--- config.mk ---
export PLATFORM = ihp-sg13g2
export DESIGN_NAME = gpin_filter
export DESIGN_NICKNAME = d
export VERILOG_FILES = /design/src/rtl/gpin_filter.sv
export SDC_FILE = /design/constraint.sdc
export NUM_CORES = 1
export LEC_CHECK = 0
export BUFFER_PORTS_ARGS = -buffer_cell sg13g2_buf_2
export CAP_MARGIN = 20
export CORE_MARGIN = 20
export CORE_UTILIZATION = 49
export DETAILED_ROUTE_END_ITERATION = 7
export PLACE_DENSITY_LB_ADDON = 0.1
export SLEW_MARGIN = 25
export SYNTH_ARGS = -nofsm -noshare
export SYNTH_HDL_FRONTEND = slang
export SYNTH_SLANG_ARGS = --single-unit
export TNS_END_PERCENT = 10
--- constraint.sdc ---
create_clock -name iCLK -period 1.4 [get_ports iCLK]
set_input_delay 0.42 -clock iCLK [delete_from_list [all_inputs] [get_ports iCLK]]
set_output_delay 0.42 -clock iCLK [all_outputs]
set_load 0.02 [all_outputs]
--- src/rtl/gpin_filter.sv ---
// Pin input conditioner: synchroniser, shared prescaled sample tick and per-bit debounce.
// Optional macro GPIN_FILTER_EDGE_EN adds the per-bit oRISE/oFALL edge pulse outputs.
module gpin_filter #(
    parameter int WIDTH       = 32,
    parameter int SYNC_STAGES = 2,
    parameter int PRESCALE    = 1000,
    parameter int STABLE      = 4
) (
    input  logic             iCLK,
    input  logic             iRSTN,
    input  logic [WIDTH-1:0] iPIN,
    input  logic             iEN,
    output logic [WIDTH-1:0] oGPIN,
    output logic             oCHG
`ifdef GPIN_FILTER_EDGE_EN
    ,
    output logic [WIDTH-1:0] oRISE,
    output logic [WIDTH-1:0] oFALL
`endif
);

    localparam int PW = (PRESCALE > 1) ? $clog2(PRESCALE) : 1;
    localparam int CW = $clog2(STABLE + 1);
    localparam logic [PW-1:0] PRE_LAST = PW'(PRESCALE - 1);
    localparam logic [CW-1:0] CNT_LAST = CW'(STABLE - 1);

    logic [SYNC_STAGES-1:0][WIDTH-1:0] sync_q;
    logic [WIDTH-1:0]                  sync;
    logic [PW-1:0]                     pre_cnt;
    logic                              tick;
    logic [WIDTH-1:0][CW-1:0]          cnt;
    logic [WIDTH-1:0][CW-1:0]          cnt_nxt;
    logic [WIDTH-1:0]                  gpin_nxt;

    // Synchroniser: the only logic that samples the raw pins
    always_ff @(posedge iCLK or negedge iRSTN) begin
        if (!iRSTN) begin
            sync_q <= '0;
        end else begin
            sync_q <= {sync_q[SYNC_STAGES-2:0], iPIN};
        end
    end

    assign sync = sync_q[SYNC_STAGES-1];

    // Prescaler restarts from 0 whenever debouncing is re-enabled
    always_ff @(posedge iCLK or negedge iRSTN) begin
        if (!iRSTN) begin
            pre_cnt <= '0;
        end else if (!iEN || pre_cnt == PRE_LAST) begin
            pre_cnt <= '0;
        end else begin
            pre_cnt <= pre_cnt + 1'b1;
        end
    end

    assign tick = iEN && (pre_cnt == PRE_LAST);

    always_comb begin
        gpin_nxt = oGPIN;
        cnt_nxt  = cnt;
        if (!iEN) begin
            gpin_nxt = sync;
            cnt_nxt  = '0;
        end else if (tick) begin
            for (int i = 0; i < WIDTH; i++) begin
                // A sample matching the current output restarts the run
                if (sync[i] == oGPIN[i]) begin
                    cnt_nxt[i] = '0;
                end else if (cnt[i] == CNT_LAST) begin
                    gpin_nxt[i] = sync[i];
                    cnt_nxt[i]  = '0;
                end else begin
                    cnt_nxt[i] = cnt[i] + 1'b1;
                end
            end
        end
    end

    // Output stage: pulses are derived from the next value so they align with the oGPIN update
    always_ff @(posedge iCLK or negedge iRSTN) begin
        if (!iRSTN) begin
            cnt   <= '0;
            oGPIN <= '0;
            oCHG  <= 1'b0;
        end else begin
            cnt   <= cnt_nxt;
            oGPIN <= gpin_nxt;
            oCHG  <= |(gpin_nxt ^ oGPIN);
        end
    end

`ifdef GPIN_FILTER_EDGE_EN
    always_ff @(posedge iCLK or negedge iRSTN) begin
        if (!iRSTN) begin
            oRISE <= '0;
            oFALL <= '0;
        end else begin
            oRISE <= gpin_nxt & ~oGPIN;
            oFALL <= ~gpin_nxt & oGPIN;
        end
    end
`endif

endmodule

==> results.toml, run 1 <==
[floorplan]
die_h_um = 221
nWellTaps = 0
coreArea_mm2 = 0.0321
die_area_mm2 = 0.0488
ios = 68
die_w_um = 221
row_count = 47
start_util_pct = 50.0

[clock_tree]
cts_tree = "built"
cts_max_level = 2
numCtsBuffers = 31
clkLatencyLatePin_ps = 300
cts_root_buf = "buf_8"
cts.clk_slew.worst_paths_ps = 30
clockBufferDepth = 3
cts_sinks = 203
cts-hold-fix-buffers = 0

[pwr]
leakage_nw = 942
comb_power_share_pct = 5.3
total_switching_power_mw = 2.14
p_seq_share_pct = 58.8
sw_frac_of_total_pct = 15.7
ir_worst_vdd_mv = 9.87
p_clk_share_pct = 35.9
p_int_mw = 11.5
p_per_area_mw_per_mm2 = 713

[timing]
tightestPinTransition_ps = 236
max_freq_mhz = 724
worst_slack_ps = 18.9
finClkSkew_ps = 8.01
min_period_ps = 1380
slew_headroom_pct = 90.6
setup_viol = 0
rsz0062_at_grt = "true"
hold_viol_final = 0
slew_violations = 0
fin_crit_sh_pct = 98.6
fanout_violations = 0

[yosys]
ys_ff_latch = 203
avgSynthCellArea_um2 = 19.4
netlist_instances = 828
netlist_area_mm2 = 0.0160
synth_nets = 863
synthDistinctLibCells = 26
ys_seq_area_share_pct = 62.0
ys_warn_count = 1

[worst_setup_path]
cp_slowest_cell = "nand4_1"
crit_chain = "and3_1 -> nand4_1 -> buf_4 -> buf_8 -> o21ai_1 -> buf_1 -> buf_2 -> mux2_1"
crit_required_ps = 1590
worstPathMaxFanout = 6
crit_family = "buffers and inverters"
critPathCaptureType = "flop"
cp_data_arrival_time_ps = 1570
reg2regPathDepth = 8
criticalPathCategory = "reg -> reg"
worstReg2RegEnd = "oGPIN[21]"
crit_buf_inv = 4
r2r_setup_slack_ps = 20
cp-start-kind = "flop"
reg2reg_from = "pre_cnt[5]"
slowest_delay_ps = 220

[layout]
drive_above_1_share_pct = 15.2
layout-area-overhead-vs-synth_pct = 19.4
diodes = 0
layout_common_cells = "dfrbpq_1, nand2_1, buf_1"
stdcell_count = 1043
final_common_cell = "dfrbpq_1"
num-nets-final = 1077

[global_route]
antenna_found_initial = 0
grt_max_degree = 9
overflow = 0
grt_pass1_vias = 6805
grtUsageTotal_pct = 7.24
grt_pass1_wl_um = 42600

[placement]
place.port_buffers = 67
dp.final_hpwl_um = 19900
dp.cells = 1001
dpl_worst_slack_ps = -79.2
gp_congestion = 0.507

[route]
routed-via-count = 6430
via_per_inst = 6.16
drt_wl_total_um = 26600
drtPass1Iterations = 5
route.detailed.drc = 0
drt-initial-drc-count = 326
wl_per_cell_um = 25.5
ant_nets = 0

[hold_path]
hp-class = "reg -> reg"
hold_start = "sync_q[1]"
hold_end = "sync[1]"
hold_depth = 0

[run]
cap_violations = 0

[status]
status = "completed"
==> worst max-delay path by stage <==
stage | cells past startpoint | slack, ps | start | end
after floorplan | 6 | 80 | iEN | oCHG
after global placement | 7 | -50 | iEN | oCHG
after detailed placement | 7 | -80 | iEN | oCHG
after CTS | 8 | -10 | pre_cnt[8] | oCHG
after global routing | 8 | -100 | pre_cnt[5] | oCHG
final | 8 | 20 | pre_cnt[5] | oGPIN[21]
==> cell families (layout without fill, tap and decap cells) <==
| logic type | after synthesis | in the layout | share of synthesized area [%] |
|---|---|---|---|
| DFF | 203 | 203 | 62.0 |
| xor gates and xnor gates | 41 | 41 | 3.71 |
| and+or+nand+nor | 306 | 306 | 16.0 |
| AOI/OAI and AO/OA | 172 | 172 | 10.2 |
| buffers and inverters | 70 | 285 | 3.97 |
| muxes | 36 | 36 | 4.07 |
==> state kept, by name, summed over array words and instances (netlist names) <==
register and flops:
cnt 96, oGPIN 32, sync 32, sync_q 32, pre_cnt 10, oCHG 1
==> worst reg2reg max path, stage by stage (launching register included) <==
cell,delay [ps]
dfrbpq_1,180
and3_1,150
nand4_1,220
buf_4,170
buf_8,90
o21ai_1,130
buf_1,110
buf_2,80
mux2_1,150
==> layout make-up <==
cell class / count / area, µm²
Fill cell: 1606 / 12900
Sequential cell: 203 / 9950
Multi-Input combinational cell: 555 / 5480
Timing Repair Buffer: 219 / 2120
Clock buffer: 34 / 1430
Inverter: 32 / 174
==> through the flow <==
stage	utilization, %	cell area (µm²)	hold WS (ps)	power (mW)	TNS, ps
6_report	59.7	19200	190	13.7	0
5_1_grt	59.7	19200	173	14.0	-703
4_1_cts	59.0	18900	177	13.7	-11.9
3_5_place_dp	54.5	17500	184	8.83	-110
3_3_place_gp	54.5	17500	185	8.81	-52.7
2_1_floorplan	-	16000	184	8.45	0
==> cell usage after synthesis <==
library cell	n	area share (%)
a22oi_1	46	3.1
buf_4	7	0.63
nor3_1	23	1.3
buf_1	16	0.72
nor2b_1	48	2.7
inv_1	32	1.1
dfrbpq_1	203	62
nand3b_1	7	0.55
buf_16	1	0.28
a21oi_1	63	3.6
buf_2	9	0.51
mux2_1	36	4.1
nand4_1	6	0.41
and4_1	1	0.091
nor2_1	21	0.95
xnor2_1	3	0.27
nand3_1	9	0.51
xor2_1	38	3.4
nand2b_1	21	1.2
and3_1	3	0.24
and2_1	4	0.23
buf_8	5	0.74
nand2_1	130	5.9
or2_1	32	1.8
o21ai_1	63	3.6
or4_1	1	0.091
==> per-layer routing <==
metal / vias up / track usage [%] / part of all wire, % / wire, µm
Metal4: 4 / 0.182 / 2.8 / 743
Metal2: 2917 / 17.4 / 52 / 13900
Metal5: - / 0 / 0.045 / 12
Metal3: 122 / 12.0 / 45 / 12000
Metal1: 3387 / - / - / -
==> power by group through the flow <==
stage	registers, mW	logic, mW	clock network (mW)
6_report	8.04	0.720	4.90
5_1_grt	8.05	0.801	5.15
2_1_floorplan	8.14	0.314	0
4_1_cts	8.04	0.733	4.96
3_5_place_dp	8.10	0.726	0
3_3_place_gp	8.10	0.715	0
==> what timing repair did <==
item | 4_1_cts | 5_1_grt
resized for setup | 7 | 29
pin swaps | 2 | 19
endpoints found under the setup margin | 6 | 54
cloned | 0 | 0
setup buffers | 1 | 8
(Power assumes the default switching activity.)
==> run 2, diff against run 1 <==
--- a/config.mk
+++ b/config.mk
@@ -5,10 +5,12 @@
 export SDC_FILE = /design/constraint.sdc
 export NUM_CORES = 1
 export LEC_CHECK = 0
+export ABC_AREA = 1
 export BUFFER_PORTS_ARGS = -buffer_cell sg13g2_buf_2
 export CAP_MARGIN = 20
 export CORE_MARGIN = 20
 export CORE_UTILIZATION = 49
+export CTS_CLUSTER_SIZE = 7
 export DETAILED_ROUTE_END_ITERATION = 7
 export PLACE_DENSITY_LB_ADDON = 0.1
 export SLEW_MARGIN = 25
==> run 2 against run 1 <==
Routed wire length is 3.0% lower; global-route usage is essentially flat; via count fell by 4.8%; area after synthesis is 1.7% lower; core utilization grew 0.49 points; first-iteration DRC count down 24%; fmax rose by 5.9%; combinational power rose by 43%; critical endpoint is now oCHG; highest routed layer is now Metal4.
==> results.toml, run 2 <==
[status]
status = "completed"

[timing]
hold_slack_ps = 190
finClkSkew_ps = 6.24
fanout_violations = 0
slew_violations = 0
rsz0062_at_grt = "true"
min_period_ps = 1300
slew_headroom_pct = 90.9
setup_viol = 0
fin_crit_sh_pct = 93.2
tightestPinTransition_ps = 227
hold_viol_final = 0
max_freq_mhz = 767

[layout]
num-nets-final = 1057
layout-area-overhead-vs-synth_pct = 18.9
layout_common_cells = "dfrbpq_1, nand2_1, inv_1"
diodes = 0
top_register = "cnt"
final_common_cell = "dfrbpq_1"
fillerInstances = 1563
largest_reg_flops = 96
drive_above_1_share_pct = 15.5

[yosys]
yosys.area.top_type = "dfrbpq_1"
ys_top_cells_by_count = "dfrbpq_1, nand2_1, inv_1"
synth_area_leaders = "dfrbpq_1, nand2_1, o21ai_1"
ys_warn_count = 1
avgSynthCellArea_um2 = 19.4
synth_flop_cell = "dfrbpq_1"
netlist_area_mm2 = 0.0158
synthDistinctLibCells = 21
synth_top_area_share_pct = 63.1
netlist_instances = 811
yosysMostFrequentCell = "dfrbpq_1"
ys_ff_latch = 203
synth_nets = 846
ys_seq_area_share_pct = 63.1

[run]
cap_violations = 0

[global_route]
antenna_found_initial = 0
grt_pass1_wl_um = 41000
overflow = 0
grt_max_degree = 9
grtUsageTotal_pct = 7.20
grt_pass1_vias = 6422

[clock_tree]
cts_tree = "built"
clkLatencyLatePin_ps = 290
clockBufferDepth = 3
cts_sinks = 203
cts.clk_slew.worst_paths_ps = 20
numCtsBuffers = 38
cts_max_level = 3
cts_root_buf = "buf_8"
cts-hold-fix-buffers = 0

[route]
drt-initial-drc-count = 249
route.detailed.drc = 0
routed-via-count = 6123
wl_per_cell_um = 25.3
ant_nets = 0
via_per_inst = 5.99
drt_wl_total_um = 25800
drtPass1Iterations = 6

[worst_setup_path]
criticalPathCategory = "reg -> reg"
critPathLaunch = "pre_cnt[6]"
worstPathMaxFanout = 4
reg2regPathDepth = 11
cp_data_arrival_time_ps = 1480
r2r_setup_slack_ps = 100
cp-start-kind = "flop"
critPathCaptureType = "flop"
crit_end = "oCHG"
reg2reg_from = "pre_cnt[6]"
crit_required_ps = 1570
worstReg2RegEnd = "oCHG"

[pwr]
p_per_area_mw_per_mm2 = 799
leakage_nw = 908
ir_worst_vdd_mv = 11.5
power_mw = 15.0

[floorplan]
start_util_pct = 50.6
die_h_um = 219
ios = 68
die_area_mm2 = 0.0481
die_w_um = 219
coreArea_mm2 = 0.0311
row_count = 46
nWellTaps = 0

[placement]
place.port_buffers = 67
gp_congestion = 0.503
dp.final_hpwl_um = 19500

[hold_path]
hp-class = "reg -> reg"
run 2: critical path, cell delays in order, from the launching register on:
cell and delay, ps:
dfrbpq_1 200, nand3_1 160, nor2_2 150, nand2_2 110, buf_1 130, o21ai_1 160, nand2_2 80, nand2_1 40
nor2_1 50, nand2_1 40, nor2_1 40, nand2_2 30
run 2: area by class of cell:
cell class | instances | area (µm²) | area share (%)
sequential | 203 | 9940 | 53.0
inverter | 101 | 550 | 2.93
timing repair buffer | 204 | 1980 | 10.6
multi-input combinational | 474 | 4600 | 24.6
clock buffer | 41 | 1660 | 8.88
run 2: worst min path at each step:
stage	from	to	cells after the start
after floorplan	sync_q[0]	sync[0]	0
after global placement	sync_q[15]	sync[15]	0
after detailed placement	sync_q[0]	sync[0]	0
after CTS	sync_q[4]	sync[4]	0
after global routing	iPIN[8]	sync_q[8]	1
final	sync_q[27]	sync[27]	0
run 2: metrics by stage:
step | setup WS [ps] | area [µm²] | cells | TNS, ps | utilization (%)
3_3_place_gp | -130 | 17000 | 979 | -130 | 54.7
5_1_grt | -19.7 | 18700 | 1023 | -19.7 | 60.2
2_1_floorplan | 219 | 15800 | 811 | 0 | -
3_5_place_dp | -119 | 17000 | 980 | -129 | 54.8
6_report | 95.7 | 18700 | 1023 | 0 | 60.2
4_1_cts | 2.01 | 18700 | 1021 | 0 | 60.1
run 2: cells by family after synthesis:
group,count (synthesis),share of synthesized area [%]
AOI/OAI and AO/OA,137,8.25
xor gates and xnor gates,32,2.95
buffers and inverters,134,7.77
DFF,203,63.1
muxes,32,3.68
and+or+nand+nor,273,14.3
run 2: metal layers:
| metal | global-route usage, % | wire length, µm | part of all wire, % | up-vias |
|---|---|---|---|---|
| Metal3 | 11.0 | 11000 | 42 | 69 |
| Metal5 | 0 | 0 | 0 | - |
| Metal4 | 0.0459 | 266 | 1.0 | 0 |
| Metal1 | - | - | - | 3263 |
| Metal2 | 18.6 | 14600 | 57 | 2791 |
run 2: report_power, final:
| part | switching [mW] | internal, mW |
|---|---|---|
| registers | 0.143 | 8.27 |
| clock network | 1.75 | 3.78 |
| logic | 0.603 | 0.428 |
run 2: repair_timing:
item	CTS	global route
resized for setup	1	5
setup buffers	0	2
pin swaps	0	4
setup endpoints to repair	1	6
==> run 3, diff against run 2 <==
==> constraint.sdc (replaced) <==
create_clock -name iCLK -period 1.4 [get_ports iCLK]
set_input_delay 0.07 -clock iCLK [delete_from_list [all_inputs] [get_ports iCLK]]
set_output_delay 0.07 -clock iCLK [all_outputs]
set_load 0.02 [all_outputs]
==> run 3 against run 2 <==
Core utilization up 0.40 points; sequential power about the same; global-route usage up 0.089 points; power about the same; clock power about the same; largest cell class unchanged; non-clock buffer count up 4; first-iteration DRC count down 1.2%; worst setup slack worse by 9.1 ps; via count up 0.51%; design area up 0.66%; critical path type unchanged.
==> results.toml, run 3 (synthesized netlist as in run 2, its figures left out) <==
[pwr]
p_clk_share_pct = 36.9
sw_frac_of_total_pct = 16.6
total_switching_power_mw = 2.49
p_int_mw = 12.5
p_per_area_mw_per_mm2 = 794
power_mw = 15.0
p_seq_share_pct = 56.1
comb_power_share_pct = 6.9
ir_worst_vdd_mv = 14.1
leakage_nw = 906

[worst_setup_path]
crit_chain = "nand3_1 -> nor2_2 -> nand2_2 -> buf_1 -> o21ai_1 -> nand2_2 -> nand2_1 -> nor2_1 -> nand2_1 -> nor2_1 -> nand2_2"
criticalPathCategory = "reg -> reg"
crit_family = "simple AND/OR/NAND/NOR gates"
critPathCaptureType = "flop"
cp_data_arrival_time_ps = 1480
worstPathMaxFanout = 3
slowest_delay_ps = 190
cp_slowest_cell = "dfrbpq_1"
crit_buf_inv = 1
cp-start-kind = "flop"
crit_required_ps = 1570
cp_common_cell = "nand2_2"

[layout]
layout-area-overhead-vs-synth_pct = 19.7
largest_reg_flops = 96
drive_above_1_share_pct = 14.3
layout_common_cells = "dfrbpq_1, nand2_1, inv_1"
num-nets-final = 1061
top_register = "cnt"
final_common_cell = "dfrbpq_1"
multi_input_area_mm2 = 0.00460
diodes = 0
postLayoutCoreUtil_pct = 60.6
seqCellArea_mm2 = 0.00995
fillerInstances = 1541

[clock_tree]
cts_max_level = 3
cts_sinks = 203
cts_setup_buffers = 0
clockBufferDepth = 3
cts_tree = "built"
cts.clk_slew.worst_paths_ps = 20
cts_root_buf = "buf_8"
clkLatencyLatePin_ps = 290
numCtsBuffers = 38

[floorplan]
die_w_um = 219
coreArea_mm2 = 0.0311
die_area_mm2 = 0.0481
row_count = 46
start_util_pct = 50.6
nWellTaps = 0
ios = 68
die_h_um = 219

[global_route]
grt_pass1_wl_um = 41800
grt_pass1_vias = 6632
grt_max_degree = 9
grtUsageTotal_pct = 7.28
antenna_found_initial = 0
overflow = 0

[hold_path]
hp-class = "in -> async"

[route]
drt-initial-drc-count = 246
via_per_inst = 5.99
route.detailed.drc = 0
dr_wl_metal3_um = 11000
drtPass1Iterations = 4
drt_wl_total_um = 25900
wl_metal4_um = 639
routed-via-count = 6154
wirelength_metal2_um = 14300
wl_per_cell_um = 25.2
ant_nets = 0

[timing]
slew_violations = 0
fin_crit_sh_pct = 93.8
rsz0062_at_grt = "true"
max_freq_mhz = 761
min_period_ps = 1310
finClkSkew_ps = 6.00
fin_tns_setup_ps = 0
setup_viol = 0
hold_viol_final = 0
worst_slack_ps = 86.7
fanout_violations = 0
tightestPinTransition_ps = 249
slew_headroom_pct = 90.1

[placement]
place.port_buffers = 67
gp_congestion = 0.510
dpl_worst_slack_ps = -139
dp.final_hpwl_um = 19800

[run]
cap_violations = 0

[status]
status = "completed"
run 3: metal layers:
layer,share of wire [%],global-route usage (%)
Metal5,0,0
Metal2,55,18.5
Metal3,42,11.2
Metal4,2.5,0.257
run 3: worst paths after layout:
path / startpoint / to / slack [ps] / cells after the start
worst max-delay path: pre_cnt[5] / oCHG / 90 / 11
worst max register to register: pre_cnt[5] / oCHG / 90 / 11
worst min-delay path: iRSTN / cnt[86] / 80 / 1
min in group iCLK: iEN / oGPIN[8] / 160 / 3
max in group asynchronous: iRSTN / cnt[12] / 760 / 3
worst min register to register: sync_q[6] / sync[6] / 190 / 0
run 3: repair_timing:
item                       in CTS  in global routing
pin swaps                       0                  3
hold endpoints to repair       32                  0
gates resized for setup         2                 14
setup endpoints to repair      26                 28
hold buffers                   32                  0
run 3: stage by stage:
stage | hold slack, ps | cells | area (µm²)
2_1_floorplan | 102 | 811 | 15800
3_3_place_gp | 161 | 952 | 16600
3_5_place_dp | 161 | 954 | 16600
4_1_cts | 56.2 | 1027 | 18800
5_1_grt | 65.5 | 1027 | 18900
6_report | 80.9 | 1027 | 18900
run 3: area by class of cell:
class | instances | area share (%)
inverter | 101 | 2.91
timing repair buffer | 208 | 11.2
multi-input combinational | 474 | 24.4
clock buffer | 41 | 8.82
sequential | 203 | 52.7
run 3: power by group through the flow:
stage | Clock [mW] | Combinational, mW | Sequential (mW)
detailed placement | 0 | 0.982 | 8.47
floorplan | 0 | 0.599 | 8.48
global placement | 0 | 0.943 | 8.46
finish | 5.53 | 1.04 | 8.41
global route | 5.81 | 1.16 | 8.44
CTS | 5.60 | 1.04 | 8.42
